$ cat config.mk
export PLATFORM = asap7
export DESIGN_NAME = pipe_addsub
export DESIGN_NICKNAME = d
export VERILOG_FILES = /design/src/rtl/alu_pkg.sv /design/src/rtl/addsub_slice.sv /design/src/rtl/pipe_addsub.sv
export SDC_FILE = /design/constraint.sdc
export NUM_CORES = 1
export LEC_CHECK = 0
export ABC_AREA = 0
export BUFFER_PORTS_ARGS = -buffer_cell BUFx2_ASAP7_75t_R
export CORE_ASPECT_RATIO = 1.5
export CORE_UTILIZATION = 60
export CORNER = TC
export CTS_CLUSTER_SIZE = 10
export DETAILED_ROUTE_END_ITERATION = 10
export MAX_ROUTING_LAYER = M5
export PLACE_DENSITY = 0.83
export SETUP_SLACK_MARGIN = 20.0
export SLEW_MARGIN = 20
export SYNTH_ARGS = -nofsm -noshare
export SYNTH_HDL_FRONTEND = slang
export SYNTH_HIERARCHICAL = 1
export SYNTH_MINIMUM_KEEP_SIZE = 0
export SYNTH_SLANG_ARGS = --single-unit
$ cat constraint.sdc
# times in ps, capacitances in fF
create_clock -name clk -period 1502 [get_ports clk]
set_input_delay 225.3 -clock clk [delete_from_list [all_inputs] [get_ports clk]]
set_output_delay 225.3 -clock clk [all_outputs]
set_load 3 [all_outputs]
$ cat src/rtl/alu_pkg.sv
// alu_pkg: ALU mode constants and the default datapath width shared by the ALU blocks
package alu_pkg;
    localparam logic ALU_ADD = 1'b0;
    localparam logic ALU_SUB = 1'b1;
    localparam int ALU_WIDTH = 32;
endpackage

$ cat src/rtl/addsub_slice.sv
// addsub_slice: combinational SLICE-bit ripple of full-adder cells
module addsub_slice #(
    parameter int SLICE = 8
) (
    output logic             Carry,
    output logic             CarryMsbIn,
    output logic [SLICE-1:0] Sum,
    input  logic [SLICE-1:0] A,
    input  logic [SLICE-1:0] B,
    input  logic             Cin
);
    logic [SLICE:0] c;
    assign c[0] = Cin;
    for (genvar i = 0; i < SLICE; i++) begin : g_fa
        assign Sum[i]   = A[i] ^ B[i] ^ c[i];
        assign c[i+1]   = (A[i] & B[i]) | (c[i] & (A[i] ^ B[i]));
    end
    assign Carry      = c[SLICE];
    assign CarryMsbIn = c[SLICE-1];
endmodule

$ cat src/rtl/pipe_addsub.sv
// pipe_addsub: pipelined adder/subtractor resolving one SLICE per stage, with C/V/Z/N flags
// and a valid/ready handshake whose backpressure freezes the whole pipe.
module pipe_addsub
    import alu_pkg::*;
#(
    parameter int WIDTH  = ALU_WIDTH,
    parameter int STAGES = 4
) (
    input  logic             clk,
    input  logic             rst_n,
    input  logic             in_valid,
    output logic             in_ready,
    input  logic [WIDTH-1:0] A,
    input  logic [WIDTH-1:0] B,
    input  logic             Sub,
    output logic             out_valid,
    input  logic             out_ready,
    output logic [WIDTH-1:0] Sum,
    output logic             Carry,
    output logic             Overflow,
    output logic             Zero,
    output logic             Negative
);
    localparam int SLICE = WIDTH / STAGES;

    if (WIDTH % STAGES != 0) begin : g_bad_split
        $error("pipe_addsub: WIDTH must be a multiple of STAGES");
    end

    logic             adv;
    logic [WIDTH-1:0] a_d [STAGES];
    logic [WIDTH-1:0] b_d [STAGES];
    logic [WIDTH-1:0] s_d [STAGES];
    logic [WIDTH-1:0] s_n [STAGES];
    logic [WIDTH-1:0] a_q [STAGES];
    logic [WIDTH-1:0] b_q [STAGES];
    logic [WIDTH-1:0] s_q [STAGES];
    logic [SLICE-1:0] sl  [STAGES];
    logic             v_d [STAGES];
    logic             c_d [STAGES];
    logic             v_q [STAGES];
    logic             c_q [STAGES];
    logic             co  [STAGES];
    logic             cm  [STAGES];
    logic             ovf_q, zero_q, neg_q;

    assign adv      = !v_q[STAGES-1] || out_ready;
    assign in_ready = adv;

    // B is inverted once at entry; the subtract +1 rides in as stage 0's carry-in
    for (genvar k = 0; k < STAGES; k++) begin : g_stage
        if (k == 0) begin : g_in
            assign a_d[k] = A;
            assign b_d[k] = (Sub == ALU_SUB) ? ~B : B;
            assign c_d[k] = Sub;
            assign s_d[k] = '0;
            assign v_d[k] = in_valid;
        end else begin : g_fwd
            assign a_d[k] = a_q[k-1];
            assign b_d[k] = b_q[k-1];
            assign c_d[k] = c_q[k-1];
            assign s_d[k] = s_q[k-1];
            assign v_d[k] = v_q[k-1];
        end
        addsub_slice #(.SLICE(SLICE)) u_slice (
            .Carry      (co[k]),
            .CarryMsbIn (cm[k]),
            .Sum        (sl[k]),
            .A          (a_d[k][k*SLICE +: SLICE]),
            .B          (b_d[k][k*SLICE +: SLICE]),
            .Cin        (c_d[k])
        );
        assign s_n[k] = s_d[k] | (WIDTH'(sl[k]) << (k * SLICE));
    end

    always_ff @(posedge clk or negedge rst_n) begin
        if (!rst_n) begin
            for (int k = 0; k < STAGES; k++) begin
                v_q[k] <= 1'b0;
                c_q[k] <= 1'b0;
                a_q[k] <= '0;
                b_q[k] <= '0;
                s_q[k] <= '0;
            end
            ovf_q  <= 1'b0;
            zero_q <= 1'b0;
            neg_q  <= 1'b0;
        end else if (adv) begin
            for (int k = 0; k < STAGES; k++) begin
                v_q[k] <= v_d[k];
                c_q[k] <= co[k];
                a_q[k] <= a_d[k];
                b_q[k] <= b_d[k];
                s_q[k] <= s_n[k];
            end
            ovf_q  <= cm[STAGES-1] ^ co[STAGES-1];
            zero_q <= s_n[STAGES-1] == '0;
            neg_q  <= s_n[STAGES-1][WIDTH-1];
        end
    end

    assign out_valid = v_q[STAGES-1];
    assign Sum       = s_q[STAGES-1];
    assign Carry     = c_q[STAGES-1];
    assign Overflow  = ovf_q;
    assign Zero      = zero_q;
    assign Negative  = neg_q;
endmodule
# Word level (Yosys, flattened, before mapping)
# Index checks and enable logic that the tools add are counted.
dict set report op_classes {
  mux 1
  bitwise_logic 165
  reduce_logical 3
}
# op count
set ops {}
lappend ops {{1-bit bitwise XOR} 65}
lappend ops {{1-bit bitwise AND} 64}
lappend ops {{32-bit logical NOT} 1}
lappend ops {{32-bit 2-to-1 mux} 1}
lappend ops {{32-bit NOT} 1}
lappend ops {{1-bit OR} 32}
lappend ops {{32-bit by 24-bit OR with 32-bit output} 1}
lappend ops {{32-bit OR} 1}
lappend ops {{8-bit by 16-bit OR with 16-bit output} 1}
lappend ops {{1-bit logical NOT} 1}
lappend ops {{1-bit logical OR} 1}
dict set report totals {
  regBits 307
  elab_cells 190
}

# Longest topological paths before layout
# Gate-level depths: netlist of run 1.
dict set report depth {
  depth_word 19
  depth_mapped 21
  mapped_depth_nobuf 21
}

# By module
# The synthesis of run 1 kept the hierarchy.
# module instances cells_each area_per_inst_um2 seq_area_each_um2
set by_module_without_submodules {}
lappend by_module_without_submodules {pipe_addsub 1 733 120.270 70.509}
lappend by_module_without_submodules {addsub_slice 4 24 2.799 0.000}

# Least setup slack after synthesis of run 1
# OpenSTA, ideal clock, no wires.
dict set report synth_path {
  path_kind {in2reg}
  start {input Sub}
  end {register s_q (netlist bit s_d[71])}
  setup_ps 19.0
  arrival_ps 672.8
  t_required_ps 1483.0
  path_slack_ps 810.1
  stages 19
  cell_sequence {BUFx2 -> XOR2x2 -> FAx1 -> INVx3 -> FAx1 -> INVx3 -> FAx1 -> INVx3 -> FAx1 -> INVx3 -> FAx1 -> INVx3 -> FAx1 -> INVx3 -> FAx1 -> INVx3 -> FAx1 -> INVx3 -> AO21x1}
}
# element line
set synth_lines {}
lappend synth_lines {{start: declaration} pipe_addsub.sv:15} ;# input logic Sub,
lappend synth_lines {{end signal: indexed assignment} pipe_addsub.sv:94} ;# s_q[k] <= s_n[k];
lappend synth_lines {{end: declaration} pipe_addsub.sv:37} ;# logic [WIDTH-1:0] s_q [STAGES];

# Worst setup path after layout of run 1
dict set report layout_path {
  start {input out_ready}
  end {output in_ready}
}
dict set report layout_between {
  elab_chain_cells 1
}
# element line
set layout_rtl {}
lappend layout_rtl {{start: declaration} pipe_addsub.sv:17} ;# input logic out_ready,
lappend layout_rtl {{1-bit logical OR} pipe_addsub.sv:47} ;# assign adv = !v_q[STAGES-1] || out_ready;
lappend layout_rtl {{end: declaration} pipe_addsub.sv:12} ;# output logic in_ready,
# No other way between the ends.

==> summary.md, run 1 <==
| Metric | Value |
|---|---|
| Max Cap Viol | 0 |
| Tightest Pin Transition | roughly 240 ps |
| Slew margin rel. | between 20% and 30% |
| Top cells by area, synth | DFFASRHQNx1 54%, AO21x1 5.3%, FAx1 5.0% |
| Tcrit/Tclk final | 47.7% |
| Vias | 7434 |
| CP Cell Sequence | BUFx2 -> NOR2x2 -> BUFx3 -> INVx11 -> BUFx2 |
| Crit start category | input port |
| Slowest stage delay, CP | between 80 and 90 ps |
| Leakage | around 92 nW |
| Setup crit end kind | output pin |
| Worst path bufs/invs | 4 |
| Area of the core | 215 µm² |
| Setup TNS | 0 ps |
| TritonCTS clock tree | built |
| Share of layout cells above drive strength 1 | 33.8% |
| Drt drc | 0 |
| Yosys cell types | 22 |
| Total clock sinks | approximately 190 |
| Via count normalized by instance count | 5.97 |
| RSZ-0062 raised after global routing | no |
| Worst-path clk slew | between 15 and 20 ps |
| Hold_buf cts | 0 |
| Yosys warns | 36 |
| Status | finished clean |
| Final ANT Viol Nets | 0 |
| Avg WL per Cell | approximately 1.6 µm |
| Worst-Skew Late Latency | 86 ps |
| Worst-path maximum fanout | 109 |
| CP dominant cell by count | BUFx2 |
| Pwr Density | ~4700 nW/µm² |
| Post-CTS setup buffer count | 0 |
| Peak VDD IR | between 1 and 1.5 mV |
| Fin. Hold Viols | 0 |
| Critical path arrival | 491 ps |
| Die Height | between 20 and 25 µm |
| Final setup fails | 0 |
| Die Width | 14.1 µm |
| Num CTS Buffers | 17 |
| Final HPWL DP | between 1000 and 1500 µm |
| Max-slew violation count | 0 |
| Routability cong. | between 0.6 and 0.7 |
| Synth-to-Final Area Change | 16.0% |
| Pre-CTS setup slack | around 720 ps |
| Initial Util | between 60% and 70% |
| Syn avg cell area | 0.159 µm² |
| Crit Path Class | input port to output pin |
| Vias in the first global route | between 7000 and 8000 |
| Yosys top cell area share | between 50 and 60% |
| Largest net degree at the start of global routing | approximately 120 |
| Max Buffers Root-to-Sink | 2 |
| #FFs+latches synth | about 190 |
| H-Tree Depth | 4 |
| Post-synthesis sequential area ratio | 53.6% |
| Max Fclk | about 1.4 GHz |
| Clock period minus worst slack | between 700 and 800 ps |
| Netlist Area Pre-Place | 131 µm² |
| Post-cts sizing count | 0 |
| Worst hold path type | flip-flop to flip-flop |
| Layout Utilization | 71.1% |
| Drt pass-1 iters | 3 |
| Largest delay contributor family on the critical path | buffers and inverters |
| CTS Root Cell | BUFx4 |
| Setup ws final | approximately 790 ps |
| Setup Skew | around 6 ps |
| Nets@finish | roughly 1200 |
| Cell accounting for the most synthesized area | DFFASRHQNx1 |
| First-pass GRT wire length | about 3400 µm |
| Routed WL | a little over 2000 µm |
| # IOs | roughly 110 |
| CP max stage cell | BUFx3 |
| Overall power | slightly above 0.7 mW |
| Buffers on Ports | about 110 |
| CP required | ~1300 ps |
| N_diodes | 0 |
| Mapped Cells | a little over 800 |
| Iter 0 DRT Violations | between 200 and 300 |
| FP Rows | 66 |
| Die ar. | ~280 µm² |
| Total Routing Usage GR | about 12% |
| Gr ovfl total | 0 |
-- power by group --
group          leakage [nW]  switching, mW  internal (mW)  total (mW)
sequential             33.4         0.0381          0.238       0.277
clock                  7.38         0.0553         0.0604       0.116
combinational          51.4          0.174          0.143       0.318
-- per-stage QoR --
| stage | hold WS, ps | cells | instance area, µm² |
|---|---|---|---|
| 2_1_floorplan | 53.2 | 1014 | 140 |
| 3_3_place_gp | 55.1 | 1212 | 147 |
| 3_5_place_dp | 56.3 | 1212 | 147 |
| 4_1_cts | 51.4 | 1244 | 152 |
| 5_1_grt | 51.9 | 1245 | 153 |
| 6_report | 49.7 | 1245 | 153 |
-- logic make-up after synthesis --
family,share of synthesized area (%)
fa+ha+maj,4.97
xor+xnor,4.03
other cells,0.0333
simple gates,13.2
flops,53.6
buf+inv,10.2
compound gates,13.9
-- area by class of cell --
class | instances | area, µm²
sequential | 186 | 70.5
fill | 1045 | 62.0
multi-input combinational | 446 | 47.5
timing repair buffer | 111 | 8.68
inverter | 152 | 8.66
tie | 186 | 8.14
clock buffer | 22 | 4.17
tap | 132 | 3.85
clock inverter | 10 | 1.01
-- worst paths after layout --
kind	from	slack, ps	to	depth (start not counted)
min in group asynchronous	rst_n	156	v_d[1]	1
worst min-delay path	s_d[34]	50	s_d[2]	1
worst max-delay path	out_ready	786	in_ready	5
worst max register to register	b_d[24]	905	Zero	21
worst min register to register	s_d[34]	50	s_d[2]	1
max in group asynchronous	rst_n	1194	a_d[50]	2
-- cells in the mapped netlist, drive strengths merged --
cell type,instances
AND4,3
NOR2,59
NAND2,57
OR4,2
AND5,4
TIEHI,1
AND2,71
INV,152
FA,32
AO21,87
OA21,56
BUF,44
DFFASRHQN,186
AOI21,42
XOR2,33
-- state kept, by name (all words and copies together), names as in the netlist --
name       flops
Carry          1
Overflow       1
Sum           32
Zero           1
a_d           48
b_d           48
c_d            3
out_valid      1
s_d           48
v_d            3
-- per-layer routing --
metal,up-vias,global-route usage (%),wire [µm]
M5,0,3.50,94
M7,-,-,0
M4,88,2.08,151
M6,0,-,0
M1,2801,-,-
M3,365,20.2,1110
M2,4180,20.0,682
-- placed cells by master (no fill, tap or decap) --
master         n
INVx4          4
INVx8          1
INVx3         65
INVx1         87
AOI21x1       42
NOR2x2         1
OR4x1          2
BUFx24         1
AO21x1        80
BUFx10        17
INVx11         1
AND4x1         3
DFFASRHQNx1  186
NOR2x1        58
FAx1          32
OA21x2        56
BUFx2        106
AND2x2        71
TIEHIx1      186
NAND2x1       57
BUFx4          1
AND5x1         4
XOR2x2        33
BUFx6f         2
AO21x2         7
BUFx3          2
BUFx8          3
INVx6          2
INVx5          2
BUFx5          1
(Power assumes the default switching activity.)
==> run 2, diff against run 1 <==
--- a/config.mk
+++ b/config.mk
@@ -8,12 +8,12 @@
 export ABC_AREA = 0
 export BUFFER_PORTS_ARGS = -buffer_cell BUFx2_ASAP7_75t_R
 export CORE_ASPECT_RATIO = 1.5
-export CORE_UTILIZATION = 60
+export CORE_UTILIZATION = 59
 export CORNER = TC
 export CTS_CLUSTER_SIZE = 10
 export DETAILED_ROUTE_END_ITERATION = 10
 export MAX_ROUTING_LAYER = M5
-export PLACE_DENSITY = 0.83
+export PLACE_DENSITY = 0.81
 export SETUP_SLACK_MARGIN = 20.0
 export SLEW_MARGIN = 20
 export SYNTH_ARGS = -nofsm -noshare
==> constraint.sdc (replaced) <==
# times in ps, capacitances in fF
create_clock -name clk -period 685 [get_ports clk]
set_input_delay 102.75 -clock clk [delete_from_list [all_inputs] [get_ports clk]]
set_output_delay 102.75 -clock clk [all_outputs]
set_load 3 [all_outputs]
==> run 2 against run 1 <==
  * Final area up 0.45%
  * Critical path depth up 16
  * Critical endpoint is now Zero
  * Largest power group unchanged
  * Final cell count up 0.40%
  * Critical path type is now flip-flop to flip-flop
  * Flip-flop and latch count unchanged
  * Global-route usage down 0.18 points
==> summary.md, run 2 (synthesized netlist as in run 1, its figures left out) <==
| Metric | Value |
|---|---|
| Hold_buf cts | 0 |
| Largest net degree at the start of global routing | between 150 and 200 |
| Tightest Pin Transition | about 250 ps |
| M2 Wirelength | roughly 690 µm |
| Worst hold path type | input port to asynchronous set/reset pin |
| R2R Path End | Zero |
| Flop2flop setup slack | roughly 99 ps |
| Status | finished clean |
| Fillers | about 1100 |
| Nets@finish | 1204 |
| Initial Util | 59.8% |
| Setup crit end kind | flip-flop |
| Slowest stage delay, CP | about 59 ps |
| Overall power | 1.55 mW |
| Max-slew violation count | 0 |
| Cell Int Power | approximately 0.97 mW |
| Critical path arrival | ~650 ps |
| Sw Ratio | ~38% |
| Leakage | 92.8 nW |
| Final ANT Viol Nets | 0 |
| RSZ-0062 raised after global routing | no |
| Stages on worst setup path | 21 |
| Worst reg2reg path startpoint | b_d[24] |
| Pwr Density | 10100 nW/µm² |
| Critical path origin | b_d[24] |
| Switching power | slightly below 0.6 mW |
| Share of layout cells above drive strength 1 | between 30% and 40% |
| Crit start category | flip-flop |
| Crit Path Class | flip-flop to flip-flop |
| Final HPWL DP | between 1000 and 1500 µm |
| Die Width | ~14 µm |
| Post-route cell area | about 150 µm² |
| First-pass GRT wire length | 3370 µm |
| Peak VDD IR | about 2.8 mV |
| Post-cts sizing count | 0 |
| Tcrit/Tclk final | between 80% and 90% |
| Vias | approximately 7300 |
| H-Tree Depth | 4 |
| Worst hold slack | between 20 and 30 ps |
| TritonCTS clock tree | built |
| Synth-to-Final Area Change | 16.6% |
| Layout Utilization | between 60% and 70% |
| Worst-path clk slew | 17 ps |
| FP Rows | 67 |
| Die ar. | approximately 290 µm² |
| Routability cong. | slightly below 0.6 |
| Max Cap Viol | 0 |
| Total clock sinks | between 150 and 200 |
| Avg WL per Cell | ~1.6 µm |
| Largest delay contributor family on the critical path | adder cells |
| Pre-CTS setup slack | ~67 ps |
| Most frequent cells in the layout | 186 x DFFASRHQNx1, 186 x TIEHIx1, 106 x BUFx2 |
| Buffers on Ports | about 110 |
| Gr ovfl total | 0 |
| N_diodes | 0 |
| Iter 0 DRT Violations | 185 |
| Area of the core | approximately 220 µm² |
| Setup Skew | 6.10 ps |
| Max Buffers Root-to-Sink | 2 |
| Drt pass-1 iters | 3 |
| M4 WL | between 150 and 200 µm |
| Setup ws final | between 90 and 100 ps |
| Routed WL | around 2000 µm |
| Post-CTS setup buffer count | 0 |
| Worst-Skew Late Latency | around 86 ps |
| CP Cell Sequence | INVx1 -> FAx1 -> INVx3 -> FAx1 -> INVx3 -> FAx1 -> INVx3 -> FAx1 -> INVx3 -> FAx1 -> INVx3 -> FAx1 -> INVx3 -> FAx1 -> INVx3 -> FAx1 -> INVx3 -> OR4x1 -> NOR2x1 -> AND5x1 -> AO21x2 |
| Max Fclk | approximately 1.7 GHz |
| Worst path bufs/invs | 9 |
| Final Non-Filler Cells | about 1300 |
| Slew margin rel. | a little over a fifth |
| DP Area | ~150 µm² |
| Wire length on M3 | about 1100 µm |
| CTS Root Cell | BUFx4 |
| Die Height | roughly 20 µm |
| Clock power share | roughly 16% |
| CP required | approximately 750 ps |
| Worst-path maximum fanout | 2 |
| # IOs | 107 |
| # placed instances | 1216 |
| Drt drc | 0 |
| Via count normalized by instance count | ~5.9 |
| CP max stage cell | FAx1 |
| Clock period minus worst slack | ~590 ps |
| Vias in the first global route | a little over 7000 |
| Sequential power share | about two fifths |
| Worst R2R Path Depth | 21 |
| Final setup fails | 0 |
| Fin. Hold Viols | 0 |
| Total Routing Usage GR | 12.0% |
| Num CTS Buffers | 17 |
| Setup TNS | 0 ps |
| Gate power share | 44.9% |
-- run 2: changes by cell type in the layout (fill, tap and decap cells not counted), sizes merged --
cell,previous run,this run
BUF,133,135
CKINVDC,0,1
-- run 2: worst max-delay path by stage --
stage,end
final,Zero
after global routing,Zero
after CTS,Zero
after detailed placement,s_d[71]
after global placement,s_d[71]
after floorplan,s_d[71]
-- run 2: metal layers --
metal / global-route usage [%] / share of wire, %
M7: - / 0
M5: 3.83 / 5.7
M2: 20.0 / 34
M3: 19.1 / 53
M6: - / 0
M4: 2.40 / 7.4
-- run 2: power by group through the flow --
stage	logic [mW]	clock network [mW]	registers, mW
2_1_floorplan	0.620	0	0.604
3_3_place_gp	0.684	0	0.612
3_5_place_dp	0.692	0	0.615
4_1_cts	0.696	0.252	0.608
5_1_grt	0.734	0.261	0.615
6_report	0.697	0.250	0.607
-- run 2: worst reg2reg max path, stage by stage (launching register included) --
cell and delay [ps]:
DFFASRHQNx1 56, INVx1 17, FAx1 36, INVx3 13, FAx1 31, INVx3 13, FAx1 32, INVx3 13
FAx1 30, INVx3 12, FAx1 30, INVx3 13, FAx1 31, INVx3 12, FAx1 31, INVx3 15
FAx1 59, INVx3 13, OR4x1 39, NOR2x1 14, AND5x1 41, AO21x2 18
-- run 2: area by class of cell --
class	instances	area, µm²	share of cell area, %
flip-flops and latches	186	70.5	46.0
multi-input cells	446	47.5	31.0
repair buffers	114	9.23	6.02
inverters	152	8.66	5.65
tie cells	186	8.14	5.31
clock buffers	21	3.99	2.61
well taps	134	3.91	2.55
clock inverters	11	1.25	0.818
==> run 3, diff against run 2 <==
--- a/config.mk
+++ b/config.mk
@@ -8,12 +8,14 @@
 export ABC_AREA = 0
 export BUFFER_PORTS_ARGS = -buffer_cell BUFx2_ASAP7_75t_R
 export CORE_ASPECT_RATIO = 1.5
-export CORE_UTILIZATION = 59
+export CORE_MARGIN = 1
+export CORE_UTILIZATION = 60
 export CORNER = TC
+export CTS_BUF_LIST = BUFx4_ASAP7_75t_R BUFx8_ASAP7_75t_R
 export CTS_CLUSTER_SIZE = 10
 export DETAILED_ROUTE_END_ITERATION = 10
 export MAX_ROUTING_LAYER = M5
-export PLACE_DENSITY = 0.81
+export PLACE_DENSITY = 0.83
 export SETUP_SLACK_MARGIN = 20.0
 export SLEW_MARGIN = 20
 export SYNTH_ARGS = -nofsm -noshare
==> run 3 against run 2 <==
  * Flip-flop and latch count is the same
  * Sequential share of layout area grew 0.43 points
  * Sequential power is essentially flat
  * Utilization grew 1.0 points
  * Clock-buffer cell count shrank 4
  * Fmax shrank 0.84%
  * Total power shrank 2.8%
  * Final cell count shrank 0.24%
  * Register-to-register slack lost 5 ps
  * Largest power group unchanged
  * Global-route usage grew 0.22 points
==> summary.md, run 3 (synthesized netlist as in run 1, its figures left out) <==
| Metric | Value |
|---|---|
| Status | finished clean |
| Buffers on Ports | ~110 |
| Worst-path clk slew | between 20 and 25 ps |
| Worst-Skew Late Latency | 84 ps |
| Slew margin rel. | 27.0% |
| FP Rows | 66 |
| Slowest stage delay, CP | 59 ps |
| Register area | between 70 and 80 µm² |
| Critical path arrival | around 650 ps |
| Fillers | 1071 |
| Stages on worst setup path | 21 |
| Post-cts sizing count | 0 |
| N_diodes | 0 |
| Fin. Hold Viols | 0 |
| Critical Path End | Zero |
| CTS Root Cell | BUFx4 |
| Crit start category | flip-flop |
| Num CTS Buffers | 17 |
| Share of layout cells above drive strength 1 | approximately a third |
| CP Cell Sequence | INVx1 -> FAx1 -> INVx3 -> FAx1 -> INVx3 -> FAx1 -> INVx3 -> FAx1 -> INVx3 -> FAx1 -> INVx3 -> FAx1 -> INVx3 -> FAx1 -> INVx3 -> FAx1 -> INVx3 -> OR4x1 -> NOR2x1 -> AND5x1 -> AO21x2 |
| Largest delay contributor family on the critical path | adder cells |
| Worst path bufs/invs | 9 |
| Area of the multi-input gates | 47.5 µm² |
| Critical path origin | b_d[24] |
| Drt pass-1 iters | 4 |
| Synth-to-Final Area Change | 15.5% |
| Crit Path Class | flip-flop to flip-flop |
| H-Tree Depth | 4 |
| Flop2flop setup slack | between 90 and 100 ps |
| Initial Util | approximately 60% |
| Total Routing Usage GR | 12.2% |
| Total clock sinks | around 190 |
| R2R Path End | Zero |
| Hold_buf cts | 0 |
| Gr ovfl total | 0 |
| Pwr Density | roughly 10000 nW/µm² |
| Tightest Pin Transition | approximately 230 ps |
| Vias | 7393 |
| Most frequent cells in the layout | 186 x DFFASRHQNx1, 186 x TIEHIx1, 105 x BUFx2 |
| Die Width | approximately 14 µm |
| Post-CTS setup buffer count | 0 |
| Routed WL | between 2000 and 2500 µm |
| Nets@finish | roughly 1200 |
| Max Buffers Root-to-Sink | 2 |
| Routability cong. | 0.680 |
| CP required | 745 ps |
| Worst reg2reg path startpoint | b_d[24] |
| Max Fclk | 1.69 GHz |
| Leakage | just over 90 nW |
| First-pass GRT wire length | ~3400 µm |
| Setup TNS | 0 ps |
| Peak VDD IR | between 2 and 3 mV |
| CP max stage cell | FAx1 |
| Worst R2R Path Depth | 21 |
| Die Height | 20.1 µm |
| Drt drc | 0 |
| Tcrit/Tclk final | roughly 86% |
| Largest net degree at the start of global routing | around 150 |
| Worst hold path type | input port to asynchronous set/reset pin |
| Die ar. | 284 µm² |
| Clock period minus worst slack | about 590 ps |
| Overall power | between 1.5 and 2 mW |
| Via count normalized by instance count | 5.93 |
| TritonCTS clock tree | built |
| # IOs | approximately 110 |
| Avg WL per Cell | around 1.6 µm |
| RSZ-0062 raised after global routing | no |
| Vias in the first global route | approximately 7200 |
| Area of the core | approximately 210 µm² |
| Final HPWL DP | ~1500 µm |
| Final ANT Viol Nets | 0 |
| Iter 0 DRT Violations | roughly 240 |
| Max-slew violation count | 0 |
| Setup crit end kind | flip-flop |
| Worst-path maximum fanout | 2 |
| Max Cap Viol | 0 |
| Final setup fails | 0 |
| Setup Skew | 8.71 ps |
[run 3: cell types whose count changed in the layout (fill, tap and decap cells not counted)]
cell          before  now
INVx5              5    3
BUFx3              5    4
INVx4              1    5
INVx3             67   65
BUFx2            106  105
CKINVDCx5p33       1    0
INVx2              0    3
BUFx6f             1    3
BUFx10            17    0
BUFx8              2   16
INVx6              1    2
BUFx24             2    1
[run 3: stage by stage]
step | instances | utilization, % | area (µm²) | setup slack (ps) | hold slack, ps
4_1_cts | 1246 | 70.5 | 151 | 96.2 | 36.3
5_1_grt | 1247 | 70.8 | 152 | 71.6 | 21.1
6_report | 1247 | 70.8 | 152 | 93.7 | 24.0
2_1_floorplan | 1014 | - | 140 | 116 | 53.2
3_5_place_dp | 1215 | 68.6 | 147 | 95.1 | 55.6
3_3_place_gp | 1215 | 68.6 | 147 | 98.8 | 55.2
[run 3: worst min-delay path by stage]
| stage | depth (start not counted) | endpoint | slack [ps] |
|---|---|---|---|
| after detailed placement | 1 | out_valid | 56 |
| after global placement | 1 | out_valid | 55 |
| after CTS | 1 | out_valid | 36 |
| final | 1 | out_valid | 24 |
| after floorplan | 1 | out_valid | 53 |
| after global routing | 1 | out_valid | 21 |
[run 3: power by group]
| group | internal [mW] | total (mW) | switching, mW | leakage (nW) |
|---|---|---|---|---|
| clock network | 0.0910 | 0.209 | 0.118 | 5.37 |
| registers | 0.522 | 0.606 | 0.0842 | 33.4 |
| logic | 0.312 | 0.695 | 0.383 | 51.8 |
[run 3: layout make-up]
class	instances	area share, %
clock buffer	17	1.91
clock inverter	14	0.807
inverter	152	5.70
multi-input combinational	446	31.3
sequential	186	46.4
tap	132	2.54
tie	186	5.36
timing repair buffer	114	5.93
[run 3: routing by layer]
metal | track usage, % | up-vias | wire length (µm)
M1 | - | 2807 | -
M2 | 20.0 | 4130 | 675
M3 | 19.7 | 359 | 1100
M4 | 2.51 | 97 | 166
M5 | 3.90 | 0 | 110
M6 | - | 0 | 0
M7 | - | - | 0
